This design was run with modified .lib files in place of the original ASAP7 PDK's. Gate delays, capacitances and power were changed (see the excerpt below), so these are not the results of the original ASAP7. The PDK's .lef, .gds and wire RC files are unchanged.

--- config.mk ---
export PLATFORM = asap7
export DESIGN_NAME = enc_2_in_pack
export DESIGN_NICKNAME = d
export VERILOG_FILES = /design/src/rtl/enc_2_in_pack.sv
export SDC_FILE = /design/constraint.sdc
export NUM_CORES = 1
export LEC_CHECK = 0
export BC_NLDM_LIB_FILES = /design/modified/asap7sc7p5t_AO_RVT_FF_nldm_211120.lib /design/modified/asap7sc7p5t_INVBUF_RVT_FF_nldm_220122.lib /design/modified/asap7sc7p5t_OA_RVT_FF_nldm_211120.lib /design/modified/asap7sc7p5t_SIMPLE_RVT_FF_nldm_211120.lib /design/modified/asap7sc7p5t_SEQ_RVT_FF_nldm_220123.lib
export BUFFER_PORTS_ARGS = -buffer_cell BUFx2_ASAP7_75t_R
export CORE_ASPECT_RATIO = 0.7
export CORE_MARGIN = 1.5
export CORE_UTILIZATION = 51
export CORNER = BC
export CTS_BUF_LIST = BUFx16f_ASAP7_75t_R
export DETAILED_ROUTE_END_ITERATION = 10
export PLACE_DENSITY = 0.83
export SETUP_SLACK_MARGIN = 20.0
export SYNTH_ARGS = -nofsm -noshare
export SYNTH_HDL_FRONTEND = slang
export SYNTH_SLANG_ARGS = --single-unit
--- constraint.sdc ---
# times in ps, capacitances in fF
create_clock -name clk -period 695 [get_ports clk]
set_input_delay 69.5 -clock clk [delete_from_list [all_inputs] [get_ports clk]]
set_output_delay 69.5 -clock clk [all_outputs]
set_load 2 [all_outputs]
--- src/rtl/enc_2_in_pack.sv ---
// enc_2_in_pack: collects N serial elements into one packed enc_2 x vector.
// Optional ReLU on accept; vector held until the consumer acks it.
module enc_2_in_pack #(
  parameter int BITSIZE = 16,
  parameter int N       = 6
) (
  input  logic                 clk,
  input  logic                 reset,
  input  logic                 clear,
  input  logic [BITSIZE-1:0]   in_data,
  input  logic                 in_valid,
  output logic                 in_ready,
  input  logic                 relu_en,
  output logic [BITSIZE*N-1:0] x,
  output logic                 x_valid,
  input  logic                 x_ack,
  output logic [2:0]           count
);

  typedef enum logic {
    FILL,
    FULL
  } state_e;

  state_e                state_q, state_d;
  logic [BITSIZE*N-1:0]  x_q, x_d;
  logic [2:0]            count_q, count_d;
  logic                  x_valid_q, x_valid_d;
  logic                  in_ready_q, in_ready_d;
  logic [BITSIZE-1:0]    elem;
  logic                  accept;

  assign elem   = (relu_en && in_data[BITSIZE-1]) ? '0 : in_data;
  assign accept = in_valid && in_ready_q && (state_q == FILL);

  always_comb begin
    state_d    = state_q;
    x_d        = x_q;
    count_d    = count_q;
    x_valid_d  = x_valid_q;
    in_ready_d = in_ready_q;
    if (clear) begin
      state_d    = FILL;
      x_d        = '0;
      count_d    = '0;
      x_valid_d  = 1'b0;
      in_ready_d = 1'b1;
    end else begin
      unique case (state_q)
        FILL: begin
          // ready rises on the first edge after reset release
          in_ready_d = 1'b1;
          if (accept) begin
            for (int i = 0; i < N; i++) begin
              if (count_q == 3'(i)) begin
                x_d[BITSIZE*(N-i)-1 -: BITSIZE] = elem;
              end
            end
            if (count_q == 3'(N-1)) begin
              state_d    = FULL;
              x_valid_d  = 1'b1;
              in_ready_d = 1'b0;
              count_d    = 3'(N);
            end else begin
              count_d = count_q + 3'd1;
            end
          end
        end
        FULL: begin
          if (x_ack) begin
            state_d    = FILL;
            x_valid_d  = 1'b0;
            in_ready_d = 1'b1;
            count_d    = '0;
          end
        end
      endcase
    end
  end

  always_ff @(posedge clk or negedge reset) begin
    if (!reset) begin
      state_q    <= FILL;
      x_q        <= '0;
      count_q    <= '0;
      x_valid_q  <= 1'b0;
      in_ready_q <= 1'b0;
    end else begin
      state_q    <= state_d;
      x_q        <= x_d;
      count_q    <= count_d;
      x_valid_q  <= x_valid_d;
      in_ready_q <= in_ready_d;
    end
  end

  assign x        = x_q;
  assign x_valid  = x_valid_q;
  assign in_ready = in_ready_q;
  assign count    = count_q;

endmodule

--- asap7_excerpts/config.mk ---
# Some lines of asap7/config.mk
# A value set with ?= is a default, which the design's own settings replace.
export DONT_USE_CELLS          = *x1p*_ASAP7* *xp*_ASAP7*
export DONT_USE_CELLS          += SDF* ICG*
export MIN_ROUTING_LAYER       ?= M2
export MIN_CLK_ROUTING_LAYER   ?= M4
export MAX_ROUTING_LAYER       ?= M7
--- asap7_excerpts/tech.lef ---
# Some lines of asap7/lef/asap7_tech_1x_201209.lef
LAYER M2
  TYPE ROUTING ;
  DIRECTION HORIZONTAL ;
  WIDTH 0.018 ;
  PITCH 0.045 0.036 ;
END M2
LAYER M3
  TYPE ROUTING ;
  DIRECTION VERTICAL ;
  PITCH 0.036 ;
  WIDTH 0.018 ;
END M3
LAYER M4
  TYPE ROUTING ;
  DIRECTION HORIZONTAL ;
  PITCH 0.048 ;
  WIDTH 0.024 ;
END M4
LAYER M5
  TYPE ROUTING ;
  DIRECTION VERTICAL ;
  PITCH 0.048 ;
  WIDTH 0.024 ;
END M5
LAYER M6
  TYPE ROUTING ;
  DIRECTION HORIZONTAL ;
  PITCH 0.064 ;
  WIDTH 0.032 ;
END M6
LAYER M7
  TYPE ROUTING ;
  DIRECTION VERTICAL ;
  PITCH 0.064 ;
  WIDTH 0.032 ;
  TYPE ROUTING ;
  DIRECTION VERTICAL ;
END M7
# Some lines of asap7/lef/asap7sc7p5t_28_R_1x_220121a.lef
SITE asap7sc7p5t
  CLASS CORE ;
  SIZE 0.054 BY 0.270 ;
END asap7sc7p5t
--- asap7_excerpts/setRC.tcl ---
# Some lines of asap7/setRC.tcl
# kohm/um and fF/um, for estimates until the routed wires are extracted.
set_layer_rc -layer M2 -resistance 4.62311E-02 -capacitance 1.84542E-01
set_layer_rc -layer M3 -resistance 3.63251E-02 -capacitance 1.53955E-01
set_layer_rc -layer M4 -resistance 2.03083E-02 -capacitance 1.89434E-01
set_layer_rc -layer M5 -resistance 1.93005E-02 -capacitance 1.71593E-01
set_layer_rc -layer M6 -resistance 1.18619E-02 -capacitance 1.76146E-01
set_layer_rc -layer M7 -resistance 1.25311E-02 -capacitance 1.47030E-01
set_wire_rc -signal -resistance 3.23151E-02 -capacitance 1.73323E-01
set_wire_rc -clock -resistance 5.13971E-02 -capacitance 1.44549E-01
--- asap7_excerpts/modified/cells.lib ---
/* modified .lib: these are not the original PDK's values */
/* An excerpt, not the whole library; the values are the modified ones that the flow read. Cells:
   for some kinds of gate, the type with the most total area after synthesis (run 1). Some cells of
   the worst setup path after synthesis (run 1) are included. Some of that path's arcs have their
   delay table, with only the index points near the path's slews and loads. Where several tables fit
   an arc's edges, the slowest sets its delay; tables that set no delay on this path are left out.
   Further tables are examples, with their first few index points only. Units and nominal
   conditions, the same in each file, are given once. Everything else is left out. */
/* /design/modified/asap7sc7p5t_AO_RVT_FF_nldm_211120.lib (modified) */
library (asap7sc7p5t_AO_RVT_FF_nldm_211120) {
  delay_model : table_lookup;
  capacitive_load_unit (1,ff);
  leakage_power_unit : "1pW";
  time_unit : "1ps";
  voltage_unit : "1V";
  nom_voltage : 0.77;
  lu_table_template (delay_template_7x7_x1) {
    variable_1 : input_net_transition;
    variable_2 : total_output_net_capacitance;
  }
  cell (AO21x2_ASAP7_75t_R) {
    area : 0.10206;
    leakage_power () {
      value : 175.707;
    }
    pin (Y) {
      direction : output;
      function : "(A1 * A2) + (B)";
      timing () {
        related_pin : "B";
        timing_sense : positive_unate;
        timing_type : combinational;
        when : "(!A1 * !A2)";
        cell_rise (delay_template_7x7_x1) {
          index_1 ("10, 20, 40");
          index_2 ("1.44, 2.88");
          values ( \
            "22.2521, 25.9114", \
            "26.7238, 30.3639", \
            "32.6084, 36.31" \
          );
        }
      }
    }
    pin (A1) {
      direction : input;
      capacitance : 0.601046;
    }
    pin (A2) {
      direction : input;
      capacitance : 0.616491;
    }
    pin (B) {
      direction : input;
      capacitance : 0.616737;
    }
  }
}
/* /design/modified/asap7sc7p5t_INVBUF_RVT_FF_nldm_220122.lib (modified) */
library (asap7sc7p5t_INVBUF_RVT_FF_nldm_211120) {
  lu_table_template (delay_template_7x7_x1) {
    variable_1 : input_net_transition;
    variable_2 : total_output_net_capacitance;
  }
  cell (BUFx2_ASAP7_75t_R) {
    area : 0.0729;
    leakage_power () {
      value : 80.0203;
    }
    pin (Y) {
      direction : output;
      function : "A";
    }
    pin (A) {
      direction : input;
      capacitance : 0.82517;
    }
  }
  cell (BUFx6f_ASAP7_75t_R) {
    area : 0.1458;
    pin (Y) {
      direction : output;
      function : "A";
      timing () {
        related_pin : "A";
        timing_sense : positive_unate;
        timing_type : combinational;
        cell_rise (delay_template_7x7_x1) {
          index_1 ("40, 80");
          index_2 ("5.76, 11.52, 23.04");
          values ( \
            "35.9121, 41.1584, 50.6501", \
            "43.9772, 49.3986, 58.9052" \
          );
        }
      }
    }
    pin (A) {
      direction : input;
      capacitance : 1.90642;
    }
  }
  cell (INVx1_ASAP7_75t_R) {
    area : 0.04374;
    leakage_power () {
      value : 29.3546;
    }
    pin (Y) {
      direction : output;
      function : "!A";
    }
    pin (A) {
      direction : input;
      capacitance : 0.806785;
    }
  }
  cell (INVx4_ASAP7_75t_R) {
    area : 0.08748;
    pin (Y) {
      direction : output;
      function : "!A";
      timing () {
        related_pin : "A";
        timing_sense : negative_unate;
        timing_type : combinational;
        cell_rise (delay_template_7x7_x1) {
          index_1 ("80, 160");
          index_2 ("2.88, 5.76, 11.52, 23.04");
          values ( \
            "25.8592, 35.2524, 49.6036, 71.4239", \
            "35.6312, 47.8989, 67.3022, 96.1708" \
          );
        }
      }
    }
    pin (A) {
      direction : input;
      capacitance : 3.06009;
    }
  }
}
/* /design/modified/asap7sc7p5t_OA_RVT_FF_nldm_211120.lib (modified) */
library (asap7sc7p5t_OA_RVT_FF_nldm_211120) {
  lu_table_template (delay_template_7x7_x1) {
    variable_1 : input_net_transition;
    variable_2 : total_output_net_capacitance;
  }
  power_lut_template (power_template_7x7_x1) {
    variable_1 : input_transition_time;
    variable_2 : total_output_net_capacitance;
  }
  cell (OAI21x1_ASAP7_75t_R) {
    area : 0.11664;
    leakage_power () {
      value : 65.9337;
    }
    pin (Y) {
      direction : output;
      function : "(!A1 * !A2) + (!B)";
      timing () {
        related_pin : "A1";
        timing_sense : negative_unate;
        timing_type : combinational;
        cell_rise (delay_template_7x7_x1) {
          index_1 ("5, 10");
          index_2 ("0.72, 1.44, 2.88");
          values ( \
            "10.75, 13.4515, 18.6783", \
            "12.8726, 15.5317, 20.7745" \
          );
        }
      }
      internal_power () {
        related_pin : "B";
        when : "(!A1 * A2)";
        rise_power (power_template_7x7_x1) {
          index_1 ("5, 10, 20");
          index_2 ("0.72, 1.44");
          values ( \
            "0.551447, 0.56211", \
            "0.538672, 0.545106", \
            "0.538825, 0.543708" \
          );
        }
      }
    }
    pin (A1) {
      direction : input;
      capacitance : 1.43748;
    }
    pin (A2) {
      direction : input;
      capacitance : 1.25155;
    }
    pin (B) {
      direction : input;
      capacitance : 1.59951;
    }
  }
}
/* /design/modified/asap7sc7p5t_SIMPLE_RVT_FF_nldm_211120.lib (modified) */
library (asap7sc7p5t_SIMPLE_RVT_FF_nldm_250407) {
  lu_table_template (delay_template_7x7) {
    variable_1 : input_net_transition;
    variable_2 : total_output_net_capacitance;
  }
  power_lut_template (power_template_7x7) {
    variable_1 : input_transition_time;
    variable_2 : total_output_net_capacitance;
  }
  cell (AND4x1_ASAP7_75t_R) {
    area : 0.10206;
    cell_leakage_power : 77.2782;
    leakage_power () {
      value : 77.2782;
    }
    pin (Y) {
      direction : output;
      function : "(A * B * C * D)";
      timing () {
        related_pin : "D";
        timing_sense : positive_unate;
        timing_type : combinational;
        cell_rise (delay_template_7x7) {
          index_1 ("10, 20, 40");
          index_2 ("0.72, 1.44");
          values ( \
            "39.4049, 44.5392", \
            "41.2563, 46.3898", \
            "43.8126, 49.0732" \
          );
        }
      }
    }
    pin (A) {
      direction : input;
      capacitance : 0.795684;
    }
    pin (B) {
      direction : input;
      capacitance : 0.742769;
    }
    pin (C) {
      direction : input;
      capacitance : 0.740654;
    }
    pin (D) {
      direction : input;
      capacitance : 0.762368;
    }
  }
  cell (NAND2x1_ASAP7_75t_R) {
    area : 0.08748;
    cell_leakage_power : 77.4042;
    leakage_power () {
      value : 77.4042;
    }
    pin (Y) {
      direction : output;
      function : "(!A) + (!B)";
      timing () {
        related_pin : "A";
        timing_sense : negative_unate;
        timing_type : combinational;
        cell_rise (delay_template_7x7) {
          index_1 ("5, 10, 20");
          index_2 ("0.72, 1.44, 2.88");
          values ( \
            "9.61613, 12.0989, 16.9251", \
            "11.6485, 14.1462, 19.0052", \
            "15.2449, 18.2167, 23.2674" \
          );
        }
      }
    }
    pin (A) {
      direction : input;
      capacitance : 1.20846;
    }
    pin (B) {
      direction : input;
      capacitance : 1.21022;
    }
  }
  cell (NOR2x1_ASAP7_75t_R) {
    area : 0.08748;
    cell_leakage_power : 70.1855;
    leakage_power () {
      value : 70.1855;
    }
    pin (Y) {
      direction : output;
      function : "(!A * !B)";
      timing () {
        related_pin : "A";
        timing_sense : negative_unate;
        timing_type : combinational;
        cell_rise (delay_template_7x7) {
          index_1 ("5, 10, 20");
          index_2 ("0.72, 1.44, 2.88");
          values ( \
            "9.06105, 11.5838, 16.518", \
            "10.6886, 13.2919, 18.2507", \
            "12.7854, 15.8892, 21.3993" \
          );
        }
      }
    }
    pin (A) {
      direction : input;
      capacitance : 1.47074;
    }
    pin (B) {
      direction : input;
      capacitance : 1.49066;
    }
  }
  cell (OR3x1_ASAP7_75t_R) {
    area : 0.08748;
    cell_leakage_power : 62.6138;
    leakage_power () {
      value : 62.6138;
    }
    pin (Y) {
      direction : output;
      function : "(A) + (B) + (C)";
      timing () {
        related_pin : "A";
        timing_sense : positive_unate;
        timing_type : combinational;
        cell_rise (delay_template_7x7) {
          index_1 ("5, 10, 20");
          index_2 ("0.72, 1.44");
          values ( \
            "11.3835, 13.7554", \
            "12.9871, 15.362", \
            "15.1775, 17.5866" \
          );
        }
      }
      internal_power () {
        related_pin : "C";
        rise_power (power_template_7x7) {
          index_1 ("5, 10, 20");
          index_2 ("0.72, 1.44");
          values ( \
            "0.343704, 0.354951", \
            "0.335147, 0.344091", \
            "0.327121, 0.335119" \
          );
        }
      }
    }
    pin (A) {
      direction : input;
      capacitance : 0.640621;
    }
    pin (B) {
      direction : input;
      capacitance : 0.600923;
    }
    pin (C) {
      direction : input;
      capacitance : 0.633343;
    }
  }
  cell (TIEHIx1_ASAP7_75t_R) {
    area : 0.04374;
    cell_leakage_power : 0.942682;
    leakage_power () {
      value : 0.942682;
    }
    pin (H) {
      direction : output;
      function : "1";
    }
  }
}
/* /design/modified/asap7sc7p5t_SEQ_RVT_FF_nldm_220123.lib (modified) */
library (asap7sc7p5t_SEQ_RVT_FF_nldm_220123) {
  lu_table_template (delay_template_7x7) {
    variable_1 : input_net_transition;
    variable_2 : total_output_net_capacitance;
  }
  power_lut_template (passive_power_template_7x1) {
    variable_1 : input_transition_time;
  }
  cell (DFFASRHQNx1_ASAP7_75t_R) {
    area : 0.37908;
    leakage_power () {
      value : 144.91;
    }
    pin (QN) {
      direction : output;
      function : "IQN";
      timing () {
        related_pin : "CLK";
        timing_sense : non_unate;
        timing_type : rising_edge;
        cell_fall (delay_template_7x7) {
          index_1 ("5, 10");
          index_2 ("5.76, 11.52");
          values ( \
            "112.216, 143.132", \
            "115.271, 146.186" \
          );
        }
      }
    }
    pin (CLK) {
      direction : input;
      capacitance : 0.72957;
      internal_power () {
        when : "(!D * !RESETN * !SETN * !QN)";
        rise_power (passive_power_template_7x1) {
          index_1 ("5, 10, 20");
          values ( \
            "0.38802, 0.382406, 0.376968" \
          );
        }
      }
    }
    pin (D) {
      direction : input;
      capacitance : 0.903972;
    }
    pin (RESETN) {
      direction : input;
      capacitance : 1.16422;
    }
    pin (SETN) {
      direction : input;
      capacitance : 1.68847;
    }
    ff (IQN,IQNN) {
      clear : "!SETN";
      clocked_on : "CLK";
      next_state : "!D";
      preset : "!RESETN";
    }
  }
}
(results with the modified .lib)
# ---- Word level (Yosys, flattened, before mapping)
# Cells that the tools add are included.
dict set report classes {
  eq_ne 9
  muxes 30
  addsub 1
  n_bitwise 1
  n_reduce_logical 19
}
# cell count
set ops {}
lappend ops {{96-bit 2-to-1 mux} 3}
lappend ops {{16-bit 2-to-1 mux} 7}
lappend ops {{3-bit AND reduction} 7}
lappend ops {{2-bit nonzero test} 7}
lappend ops {{1-bit 2-to-1 mux} 12}
lappend ops {{3-bit 2-to-1 mux} 4}
lappend ops {{3-bit by 2-bit equality test with 1-bit output (second input constant)} 2}
lappend ops {{3-bit equality test (second input constant)} 2}
lappend ops {{3-bit inequality test (second input constant)} 2}
lappend ops {{1-bit case mux with 2 select lines} 3}
lappend ops {{3-bit case mux with 2 select lines} 1}
lappend ops {{3-bit by 1-bit adder with 3-bit output (second input constant)} 1}
lappend ops {{3-bit by 1-bit equality test with 1-bit output (second input constant)} 1}
lappend ops {{1-bit logical AND} 3}
lappend ops {{3-bit logical NOT} 1}
lappend ops {{3-bit by 2-bit inequality test with 1-bit output (second input constant)} 1}
lappend ops {{2-bit inequality test (second input constant)} 1}
lappend ops {{2-bit AND reduction} 1}
lappend ops {{1-bit inverter} 1}
dict set report totals {
  inputBits 22
  out_inout_bits 101
  regBits 102
}

# ---- Longest topological paths before layout
# Gate-level depths: netlist (run 1).
dict set report logic_depth {
  depth_word 6
  ltp_mapped 6
}

# ---- Worst setup path before layout (run 1)
# Ideal clock, no wire load.
dict set report synth_path {
  path_type {register -> register}
  startpoint {reg count_q[0] (netlist: count[0])}
  endpoint {reg x_q[39] (netlist: x[39])}
  period_less_slack_ps 375.3
  path_stages_with_launch 6
  n_path_buf 1
  slack_ps 319.7
  arrival_time_ps 345.1
  required_ps 664.9
  cell_sequence {DFFASRHQNx1 -> INVx4 -> AND5x2 -> BUFx6f -> AND4x1 -> AO21x2}
}
dict set report synth_via {
  elab_chain_len 3
}
# element line_no
set synth_rtl {}
lappend synth_rtl {{start, declared} 27} ;# logic [2:0] count_q, count_d;
lappend synth_rtl {{start signal, assigned} 91} ;# count_q <= count_d;
lappend synth_rtl {{3-bit by 2-bit equality test with 1-bit output} 55} ;# if (count_q == 3'(i)) begin
lappend synth_rtl {{2-bit nonzero test (no source line)} n/a}
lappend synth_rtl {{3-bit AND reduction (no source line)} n/a}
lappend synth_rtl {{end signal, assigned} 84} ;# x_q <= '0;
lappend synth_rtl {{end signal, assigned} 90} ;# x_q <= x_d;
lappend synth_rtl {{end, declared} 26} ;# logic [BITSIZE*N-1:0] x_q, x_d;
# No other way between the ends.
# A chain may end at the register's enable or synchronous reset.

# ---- Worst setup path in the final report (run 1)
dict set report layout_path {
  startpoint {reg state_q}
  endpoint {reg x_q[92] (netlist: x[92])}
}
dict set report layout_via {
  elab_chain_len 4
  word_cells_on_any_way 5
  cone_classes {eq/ne: 1; bitwise: 1; reduce/logical: 3}
}
# element line_no
set layout_rtl {}
lappend layout_rtl {{start, declared} 25} ;# state_e state_q, state_d;
lappend layout_rtl {{start signal, assigned} 89} ;# state_q <= state_d;
lappend layout_rtl {{1-bit inverter} n/a}
lappend layout_rtl {{1-bit logical AND} 34} ;# assign accept = in_valid && in_ready_q && (state_q == FILL);
lappend layout_rtl {{2-bit nonzero test (no source line)} n/a}
lappend layout_rtl {{3-bit AND reduction (no source line) *} n/a}
# Every way passes the cells marked *; elsewhere a longest branch is shown, timed or not.

# ---- Cells and area after synthesis (run 1), for the excerpt's cell types
# cell_type count total_area_um2
set synth_cells_by_type {}
lappend synth_cells_by_type {DFFASRHQNx1 102 38.666}
lappend synth_cells_by_type {OAI21x1 66 7.698}
lappend synth_cells_by_type {OR3x1 70 6.124}
lappend synth_cells_by_type {INVx1 100 4.374}
lappend synth_cells_by_type {AND4x1 34 3.470}
lappend synth_cells_by_type {NOR2x1 32 2.799}
lappend synth_cells_by_type {AO21x2 17 1.735}
lappend synth_cells_by_type {NAND2x1 17 1.487}
lappend synth_cells_by_type {BUFx2 20 1.458}
lappend synth_cells_by_type {BUFx6f 4 0.583}
lappend synth_cells_by_type {INVx4 2 0.175}
lappend synth_cells_by_type {TIEHIx1 1 0.044}
lappend synth_cells_by_type {{types not in the excerpt (14)} 53 5.293}
lappend synth_cells_by_type {total 518 73.906}

# ---- Worst setup path after synthesis (run 1), arc by arc
# Ideal clock, no wire load.
dict set report synth_path_start {
  path_type {register -> register}
  launch_clk_at_ps 0.0
}
# cell_type pins edge_in_out input_slew_ps load_fF arc_delay_ps
set synth_arcs {}
lappend synth_arcs {DFFASRHQNx1 {CLK to QN} {rise to fall} 0.0 6.83 114.9}
lappend synth_arcs {INVx4 {A to Y} {fall to rise} 90.3 6.38 38.5}
lappend synth_arcs {AND5x2 {C to Y} {rise to rise} 48.0 9.73 83.9}
lappend synth_arcs {BUFx6f {A to Y} {rise to rise} 65.5 7.33 42.5}
lappend synth_arcs {AND4x1 {D to Y} {rise to rise} 21.6 0.61 40.7}
lappend synth_arcs {AO21x2 {B to Y} {rise to rise} 18.4 0.90 24.7}
dict set report synth_path_end {
  arrival_time_ps 345.1
  required_ps 664.9
  slack_ps 319.7
}

(results with the modified .lib)
==> results of run 1 <==
[final cells by class]
cell class	instances	area share, %
Inverter	104	5.17
Tie cell	102	4.93
Tap cell	72	2.32
Sequential cell	102	42.8
Multi-Input combinational cell	275	30.3
Timing Repair Buffer	127	10.4
Clock inverter	6	0.532
Clock buffer	10	3.55
[power by group]
part,total (mW),internal [mW],switching (mW)
sequential,0.155,0.151,0.00404
combinational,0.0584,0.0123,0.0460
clock,0.221,0.0987,0.123
[worst paths after layout]
kind / from / to / slack, ps / cells after the start
max in group asynchronous: reset / x[35] / 510 / 3
min in group clk: x_ack / count[0] / 20 / 3
worst min-delay path: reset / x[74] / 8 / 2
worst max register to register: state_q / x[92] / 220 / 3
worst min register to register: x[9] / x[9] / 84 / 2
worst max-delay path: state_q / x[92] / 220 / 3
[layer usage]
metal  GRT usage, %  vias up
M4             4.05       64
M6                0        0
M2             22.8     3017
M3             17.8      547
M7                0        -
M1                -     1984
M5             1.89        0
[placed cells by master (no fill, tap or decap)]
| cell | n |
|---|---|
| BUFx2 | 121 |
| INVx3 | 2 |
| AND4x1 | 34 |
| AND5x2 | 1 |
| OR3x1 | 70 |
| TIEHIx1 | 102 |
| AOI21x1 | 4 |
| BUFx5 | 1 |
| INVx1 | 100 |
| AND3x1 | 1 |
| AND5x1 | 2 |
| INVx4 | 2 |
| BUFx3 | 3 |
| OA21x2 | 2 |
| AO21x2 | 17 |
| DFFASRHQNx1 | 102 |
| BUFx6f | 1 |
| BUFx4 | 1 |
| AO21x1 | 18 |
| NOR2x1 | 32 |
| NAND2x1 | 17 |
| INVx2 | 4 |
| NAND2x2 | 3 |
| INVx6 | 2 |
| BUFx16f | 10 |
| OR5x1 | 3 |
| AND2x2 | 3 |
| OR2x2 | 2 |
| OAI21x1 | 66 |
[sequential cells by signal, indices dropped and copies added, names as in the netlist]
name and count:
count 3, state_q 1, in_ready 1, x_valid 1
x 96
[worst max-delay path, stage by stage (launching register included)]
cell and delay (ps):
DFFASRHQNx1 148, AND4x1 161, NAND2x2 82, OAI21x1 38
[logic make-up (layout without fill, tap and decap cells)]
logic type	count (synthesis)	in the layout	synth area share (%)
AOI/OAI and AO/OA	107	107	15.8
buffers and inverters	140	247	10.6
DFF	102	102	52.3
other	1	102	0.0592
and+or+nand+nor	168	168	21.3
[metrics by stage]
stage / hold WS (ps) / area (um^2) / worst slack (ps) / utilization (%) / power, mW
floorplan: 35.9 / 78.3 / 320 / - / 0.201
global placement: 75.6 / 86.7 / 244 / 62.1 / 0.217
detailed placement: 75.6 / 86.7 / 236 / 62.1 / 0.217
CTS: 9.83 / 90.4 / 231 / 64.8 / 0.435
global route: 5.57 / 90.4 / 212 / 64.8 / 0.445
finish: 8.12 / 90.4 / 220 / 64.8 / 0.435
[synth_stat cells (3+ instances only)]
| master | n |
|---|---|
| INVx1 | 100 |
| NAND2x1 | 17 |
| NAND2x2 | 3 |
| OAI21x1 | 66 |
| AND4x1 | 34 |
| DFFASRHQNx1 | 102 |
| OR5x1 | 3 |
| BUFx3 | 11 |
| AO21x2 | 17 |
| BUFx6f | 4 |
| AO21x1 | 18 |
| BUFx2 | 20 |
| OR3x1 | 70 |
| AOI21x1 | 4 |
| AND2x2 | 3 |
| NOR2x1 | 32 |
[timing repair]
action | in CTS | in global routing
setup buffers | 0 | 0
hold buffers | 1 | 0
hold endpoints to repair | 29 | 0
==> metrics.md, run 1 <==
| Metric | Value |
|---|---|
| Post-synth top area share | 52.3% |
| Die height | 13.1 um |
| Synth Cell Area | 73.9 um^2 |
| Vias post-DR | 5,612 |
| Total clock sinks | around 100 |
| Syn-to-layout area delta | 22.4% |
| Root buffer cell | BUFx16f |
| CP Capture Type | flop |
| Final hold viol count | 0 |
| Core Footprint | ~140 um^2 |
| Pleak | between 40 and 50 nW |
| Max-slew headroom | 15.1% |
| Required @ worst endpoint | roughly 740 ps |
| Pre-antenna DRT Iters | 4 |
| M3 WL | a little over 800 um |
| Dpl cells | 781 |
| Number of synthesized register bits | 102 |
| DR vias/cell | roughly 7.0 |
| Sequential fraction of the synthesis area | 52.3% |
| Die area | 227 um^2 |
| Remaining routing DRC violations | 0 |
| Largest net degree at the start of global routing | 74 |
| TritonCTS buffer count | 9 |
| Worst Path Max Fanout | 18 |
| Final min period | 475 ps |
| Status | finished clean |
| Final setup fails | 0 |
| CTS-repair resized insts | 0 |
| Initial Utilization | about 53% |
| Total grt overflow | 0 |
| Max-capacitance violation count | 0 |
| Die width | 17.4 um |
| Number of global-route vias before repair | 5,174 |
| Arrival time of the worst setup path | around 520 ps |
| Top sig layer | M5 |
| Synth Flop Type | DFFASRHQNx1 |
| GRT Total Usage | 9.49% |
| Clock skew | between 9 and 10 ps |
| Initial drt markers | roughly 160 |
| Power density cells | approximately 4800 mW/mm^2 |
| Library cells used by synthesis | 26 |
| Worst-margin pin slew | ~270 ps |
| RSZ-0062 raised after global routing | no |
| Clock transition at the registers of the reported paths | between 20 and 25 ps |
| Rows | 36 |
| Routed wire length | 1760 um |
| Fillers | 712 |
| Fin nets | 743 |
| IO buf count | 122 |
| Period utilization | 68.4% |
| VDD IR max | 2810 uV |
| M4 wire len | about 260 um |
| # IOs | 123 |
| FF+latch area | between 30 and 40 um^2 |
| Yosys warnings | 1 |
| Asr flop ratio synth | 100% |
| Detailed placement HPWL | 1280 um |
| Global-route wire length before repair | 2780 um |
| Later-pin clock latency in the skew report | 80 ps |
| Setup CP Type | reg -> reg |
| Fraction of layout instances using a drive strength above 1 | 24.1% |
| Synthesized instance count | 518 |
| Ant diodes | 0 |
| DR WL/cell | around 2.2 um |
| Area contributors post-synth | DFFASRHQNx1 52%, OAI21x1 10%, OR3x1 8.3% |
| Placer Congestion | 0.592 |
| Max clock buf depth | 2 |
| CTS tree | done |
| Setup TNS | 0 ps |
| Final Max Tran Viols | 0 |
| Largest area contributor in the netlist | DFFASRHQNx1 |
| Critical Path Source Type | flop |
| Level count of the clock H-tree | 3 |
| WL M2 | 630 um |
| Hold Path Class | in -> async |
| Antenna Nets Post-Route | 0 |
| Fmax | about 2.1 GHz |
| Multi-input gate area | around 27 um^2 |
| Mean Syn Cell Area | between 0.1 and 0.15 um^2 |
| Layout Cells excl Fill | between 700 and 800 |
Power figures use the tool's default switching activity.
==> inputs of run 2 (changes only) <==
CORE_UTILIZATION = 50   (was 51)
PLACE_DENSITY = 0.85   (was 0.83)
clock period = 430 ps   (was 695 ps; I/O delays follow)
(results with the modified .lib)
==> run 2 against run 1 <==
  * Core utilization shrank 1.2 points
  * Via count rose by 0.18%
  * Non-clock buffer count rose by 7
==> metrics.md, run 2 (synthesis results as in run 1) <==
| Metric | Value |
|---|---|
| Status | finished clean |
| GRT Total Usage | 9.23% (-0.25 points) |
| Detailed placement HPWL | 1280 um (about the same) |
| Clock transition at the registers of the reported paths | 24 ps (+2 ps) |
| DR vias/cell | 6.97 (-0.94%) |
| Largest register FFs | 96 (unchanged) |
| Final min period | 403 ps (-72.0 ps) |
| Final hold viol count | 0 (unchanged) |
| Final Core Density | 63.5% (-1.2 points) |
| Fmax | 2.48 GHz (+18%) |
| Gr busiest metal | M2 |
| Total grt overflow | 0 (unchanged) |
| Initial drt markers | 228 (+43%) |
| Max-capacitance violation count | 0 (unchanged) |
| Placer Congestion | 0.590 (-0.39%) |
| VDD IR max | 3720 uV (+32%) |
| Fin nets | 750 (+0.94%) |
| Vias post-DR | 5,622 (+0.18%) |
| Fillers | 752 (+5.6%) |
| TritonCTS buffer count | 9 (unchanged) |
| M3 WL | 826 um (+2.0%) |
| Final Max Tran Viols | 0 (unchanged) |
| Fraction of layout instances using a drive strength above 1 | 24.8% (+0.72 points) |
| Clock skew | 7.79 ps (-2.18 ps) |
| # IOs | 123 (unchanged) |
| Level count of the clock H-tree | 3 (unchanged) |
| Syn-to-layout area delta | 24.3% |
| Worst-margin pin slew | 293 ps (+20.9 ps) |
| RSZ-0062 raised after global routing | no |
| DR WL/cell | 2.20 um (about the same) |
| Die height | 13.2 um (+0.76%) |
| Max-slew headroom | 8.52% (-6.5 points) |
| Pre-antenna DRT Iters | 4 (unchanged) |
| GR Layer Usage M3 | 17.3% (-0.48 points) |
| IO buf count | 122 (unchanged) |
| Pleak | 41.2 nW (+2.5%) |
| Period utilization | 93.8% (+25 points) |
| Rows | 37 (+2.8%) |
| Setup CP Type | reg -> reg |
| Number of global-route vias before repair | 5,118 (-1.1%) |
| CTS tree | done |
| Die width | 17.5 um (+0.82%) |
| GRT M4 Usage | 3.56% (-0.50 points) |
| WL M2 | 631 um (+0.16%) |
| Power density cells | 7890 mW/mm^2 (+64%) |
| Root buffer cell | BUFx16f |
| Remaining routing DRC violations | 0 (unchanged) |
| Commonest cells after routing, fill and taps aside | 124 x BUFx2, 102 x DFFASRHQNx1, 102 x TIEHIx1 |
| Final setup fails | 0 (unchanged) |
| Largest net degree at the start of global routing | 104 (+41%) |
| Core Footprint | 145 um^2 (+3.6%) |
| Total clock sinks | 102 (unchanged) |
| Most common cell after layout, fill and taps aside | BUFx2 |
| Worst Path Max Fanout | 17 (-1) |
| Routed wire length | 1780 um (+1.1%) |
| Antenna Nets Post-Route | 0 (unchanged) |
| Critical Path Source Type | flop |
| Global-route wire length before repair | 2790 um (+0.61%) |
| Setup TNS | 0 ps (unchanged) |
| Ant diodes | 0 (unchanged) |
| Max clock buf depth | 2 (unchanged) |
| Die area | 231 um^2 (+1.6%) |
| Required @ worst endpoint | 483 ps (-258 ps) |
| Grt M2 use | 23.0% (+0.14 points) |
| Arrival time of the worst setup path | 457 ps (-65 ps) |
| CP Capture Type | flop |
| Hold Path Class | in -> reg |
| M4 wire len | 273 um (+5.4%) |
| Initial Utilization | 51.1% (-1.8 points) |
| Later-pin clock latency in the skew report | 80 ps (about the same) |
-- run 2: changes by cell type in the layout (fill, tap and decap cells not counted) --
| cell | change |
|---|---|
| BUFx4f | +1 |
| INVx4 | +2 |
| INVx3 | -1 |
| INVx2 | -3 |
| BUFx6f | +3 |
| CKINVDCx6p67 | +1 |
| CKINVDCx8 | +1 |
| BUFx2 | +3 |
-- run 2: cell type report --
class / count / area [um^2] / share of cell area [%]
Sequential cell: 102 / 38.7 / 42.1
Multi-Input combinational cell: 275 / 27.4 / 29.8
Timing Repair Buffer: 134 / 10.2 / 11.1
Inverter: 104 / 4.68 / 5.09
Tie cell: 102 / 4.46 / 4.86
Clock buffer: 10 / 3.21 / 3.49
Tap cell: 74 / 2.16 / 2.35
Clock inverter: 6 / 1.08 / 1.17
-- run 2: path summary, 6_finish.rpt --
kind | startpoint | to | slack, ps | cells past startpoint
hold / removal | in_data[2] | x[66] | 4 | 3
min in group asynchronous | reset | x[66] | 12 | 3
setup reg to reg | state_q | x[57] | 27 | 4
hold reg to reg | x[10] | x[10] | 84 | 2
max in group asynchronous | reset | x[83] | 242 | 4
setup / recovery | state_q | x[57] | 27 | 4
-- run 2: repair_timing --
item	4_1_cts	5_1_grt
endpoints found under the hold margin	63	0
gates resized for setup	0	1
endpoints found under the setup margin	0	22
hold buffers	4	0
setup buffers	0	1
-- run 2: metrics by stage --
stage,total power [mW],instance area (um^2),setup WS [ps],hold WS [ps],instances
after floorplan,0.325,78.3,54.7,9.36,619
final,0.724,91.9,26.7,3.60,807
after global placement,0.352,87.2,46.1,66.7,786
after detailed placement,0.353,87.2,37.8,64.5,786
after CTS,0.724,91.8,26.7,1.49,806
after global routing,0.740,91.9,20.2,2.51,807
-- run 2: metal layers --
metal,vias to the layer above,share of wire [%]
M1,1998,-
M2,3006,36
M3,548,47
M4,70,15
M5,0,2.5
M6,0,0
M7,-,0
-- run 2: worst max-delay path, cell delays in order (launching register included) --
cell         delay [ps]
DFFASRHQNx1         147
AND4x1               90
BUFx4f               55
AND4x1               50
AO21x2               27
-- run 2: power by group --
group | total, mW | internal [mW] | switching [mW] | leakage (nW)
Clock | 0.378 | 0.164 | 0.214 | 3.52
Sequential | 0.249 | 0.244 | 0.00585 | 7.80
Combinational | 0.0971 | 0.0210 | 0.0760 | 29.9
==> inputs of run 3 (changes only) <==
CORE_UTILIZATION = 51   (was 50)
CTS_BUF_LIST = BUFx4_ASAP7_75t_R BUFx8_ASAP7_75t_R BUFx16f_ASAP7_75t_R   (was BUFx16f_ASAP7_75t_R)
PLACE_DENSITY = 0.83   (was 0.85)
clock period = 470 ps   (was 430 ps; I/O delays follow)
(results with the modified .lib)
==> run 3 against run 2 <==
  * Die area decreased by 1.6%
  * Register-to-register slack improved by 31 ps
  * Fmax decreased by 2.1%
  * Cell count up 2.7%
  * Combinational power fell by 5.1%
  * Sequential power shrank 8%
  * Worst setup slack gained 31 ps
  * Clock skew decreased by 0.12 ps
  * Sequential share of layout area grew 0.50 points
  * Count of clock-buffer cells in the layout shrank 1
  * Wire length decreased by 0.17%
  * Worst hold slack worse by 2.5 ps
==> metrics.md, run 3 (synthesis results as in run 1) <==
| Metric | Value |
|---|---|
| Power share of the sequential group | 44.6% (+10 points) |
| Placer Congestion | 0.585 (-0.86%) |
| Buf+Inv Stages, Crit Path | 1 (unchanged) |
| Largest net degree at the start of global routing | 104 (unchanged) |
| Power share of the combinational group | 17.9% (+4.5 points) |
| Sw Pwr | 0.228 mW (-23%) |
| Max clock buf depth | 2 (unchanged) |
| CP max stage delay | 155 ps (+8 ps) |
| Final hold viol count | 0 (unchanged) |
| DR WL/cell | 2.14 um (-2.8%) |
| Switching part of the total | 44.1% (+3.3 points) |
| VDD IR max | 2660 uV (-28%) |
| Fraction of layout instances using a drive strength above 1 | 27.1% (+2.3 points) |
| Arrival time of the worst setup path | 488 ps (+32 ps) |
| Critical Path Source Type | flop |
| Fmax | 2.43 GHz (-2.1%) |
| Final setup fails | 0 (unchanged) |
| Commonest cells after routing, fill and taps aside | 147 x BUFx2, 102 x DFFASRHQNx1, 102 x TIEHIx1 |
| Die width | 17.4 um (-0.82%) |
| Initial drt markers | 255 (+12%) |
| CP cell instances | AND4x1, BUFx3, AND4x1, AO21x2 |
| Pre-antenna DRT Iters | 4 (unchanged) |
| Dpl cells | 785 (-0.13%) |
| Required @ worst endpoint | 546 ps (+63 ps) |
| Grt M2 use | 22.5% (-0.46 points) |
| Status | finished clean |
| Detailed placement HPWL | 1270 um (-0.74%) |
| Total grt overflow | 0 (unchanged) |
| Final min period | 412 ps (+8.81 ps) |
| Clock transition at the registers of the reported paths | 49 ps (+25 ps) |
| Routed wire length | 1770 um (-0.17%) |
| Hold Path Class | in -> reg |
| Worst Path Max Fanout | 17 (unchanged) |
| Pleak | 39.6 nW (-3.9%) |
| Total clock sinks | 102 (unchanged) |
| RSZ-0062 raised after global routing | no |
| Antenna Nets Post-Route | 0 (unchanged) |
| Power density cells | 5680 mW/mm^2 (-28%) |
| Syn-to-layout area delta | 22.8% |
| Int Pwr | 0.288 mW (-33%) |
| Fillers | 731 (-2.8%) |
| Total power draw | 0.516 mW (-29%) |
| Initial Utilization | 52.9% (+1.8 points) |
| Global-route wire length before repair | 2760 um (-1.1%) |
| Later-pin clock latency in the skew report | 101 ps (+21 ps) |
| WL M2 | 651 um (+3.2%) |
| Rows | 36 (-2.7%) |
| Setup TNS | 0 ps (unchanged) |
| Max-slew headroom | 12.5% (+3.9 points) |
| Remaining routing DRC violations | 0 (unchanged) |
| GRT M4 Usage | 3.76% (+0.20 points) |
| Root buffer cell | BUFx4 |
| Vias post-DR | 5,658 (+0.64%) |
| Most common cell after layout, fill and taps aside | BUFx2 |
| # IOs | 123 (unchanged) |
| Setup bufs post-CTS | 0 (unchanged) |
| Clock network fraction of total power | 37.6% (-15 points) |
| CTS tree | done |
| CTS Hold Bufs | 26 (+22) |
| Critical Path Slowest Stage Cell | DFFASRHQNx1 |
| CP Capture Type | flop |
| Period utilization | 87.7% (-6.1 points) |
| DR vias/cell | 6.83 (-2.0%) |
| Final Instance Area | 90.8 um^2 (-1.2%) |
| Die area | 227 um^2 (-1.6%) |
| Gr busiest metal | M2 |
| Fin nets | 774 (+3.2%) |
| DP Area | 87.1 um^2 (about the same) |
| Die height | 13.1 um (-0.76%) |
| Most used cell, CP | AND4x1 |
| Number of global-route vias before repair | 5,229 (+2.2%) |
| TritonCTS buffer count | 9 (unchanged) |
| Core Footprint | 140 um^2 (-3.4%) |
| M4 wire len | 253 um (-7.3%) |
| GRT Total Usage | 9.44% (+0.20 points) |
| Top cell family by delay on the critical path | flip-flops |
| Clock skew | 7.67 ps (-0.119 ps) |
| Layout Cells excl Fill | 829 (+2.7%) |
| Setup CP Type | reg -> reg |
| Final Max Tran Viols | 0 (unchanged) |
| IO buf count | 122 (unchanged) |
| Largest register FFs | 96 (unchanged) |
| Worst-margin pin slew | 280 ps (-12.6 ps) |
| Level count of the clock H-tree | 3 (unchanged) |
| Ant diodes | 0 (unchanged) |
| GR Layer Usage M3 | 18.3% (+0.96 points) |
| M3 WL | 823 um (-0.36%) |
| Max-capacitance violation count | 0 (unchanged) |
[run 3: cell count changes in the layout (fill, tap and decap cells not counted), sizes merged]
cell,delta
BUF,+23
INV,+3
CKINVDC,-2
[run 3: layout make-up]
type	instances	area [um^2]	area share [%]
sequential	102	38.7	42.6
multi-input combinational	275	27.4	30.2
timing repair buffer	158	12.0	13.2
inverter	104	4.68	5.15
tie	102	4.46	4.91
tap	72	2.10	2.31
clock buffer	9	0.919	1.01
clock inverter	7	0.583	0.642
[run 3: metrics by stage]
| stage | setup WS [ps] | util, % | hold slack (ps) |
|---|---|---|---|
| finish | 57.9 | 65.0 | 1.14 |
| global route | 49.8 | 65.0 | 0.283 |
| floorplan | 94.7 | - | 13.4 |
| detailed placement | 78.1 | 62.4 | 71.1 |
| CTS | 61.3 | 64.9 | 0.785 |
| global placement | 84.9 | 62.4 | 72.3 |
[run 3: final timing paths]
kind / from / to / slack [ps] / depth (start not counted)
setup / recovery: state_q / x[56] / 58 / 4
min in group asynchronous: reset / count[0] / 6 / 4
hold reg to reg: x[30] / x[30] / 83 / 2
setup reg to reg: state_q / x[56] / 58 / 4
hold / removal: in_data[6] / x[70] / 1 / 4
max in group asynchronous: reset / x[53] / 388 / 4
[run 3: routing by layer]
| layer | share of wire (%) | up-vias |
|---|---|---|
| M2 | 37 | 3023 |
| M7 | 0 | - |
| M4 | 14 | 65 |
| M3 | 46 | 524 |
| M1 | - | 2046 |
| M5 | 2.5 | 0 |
| M6 | 0 | 0 |
[run 3: worst register-to-register path: cells and delay by family, from the launching register on]
family	cells	stage delay [ps]
compound gates	1	27
buf+inv	1	61
flops	1	155
simple gates	2	144
[run 3: power groups by stage]
stage	registers [mW]	logic [mW]	clock network, mW
finish	0.230	0.0921	0.194
global route	0.231	0.0964	0.204
CTS	0.230	0.0913	0.194
detailed placement	0.236	0.0869	0
global placement	0.236	0.0860	0
floorplan	0.235	0.0618	0
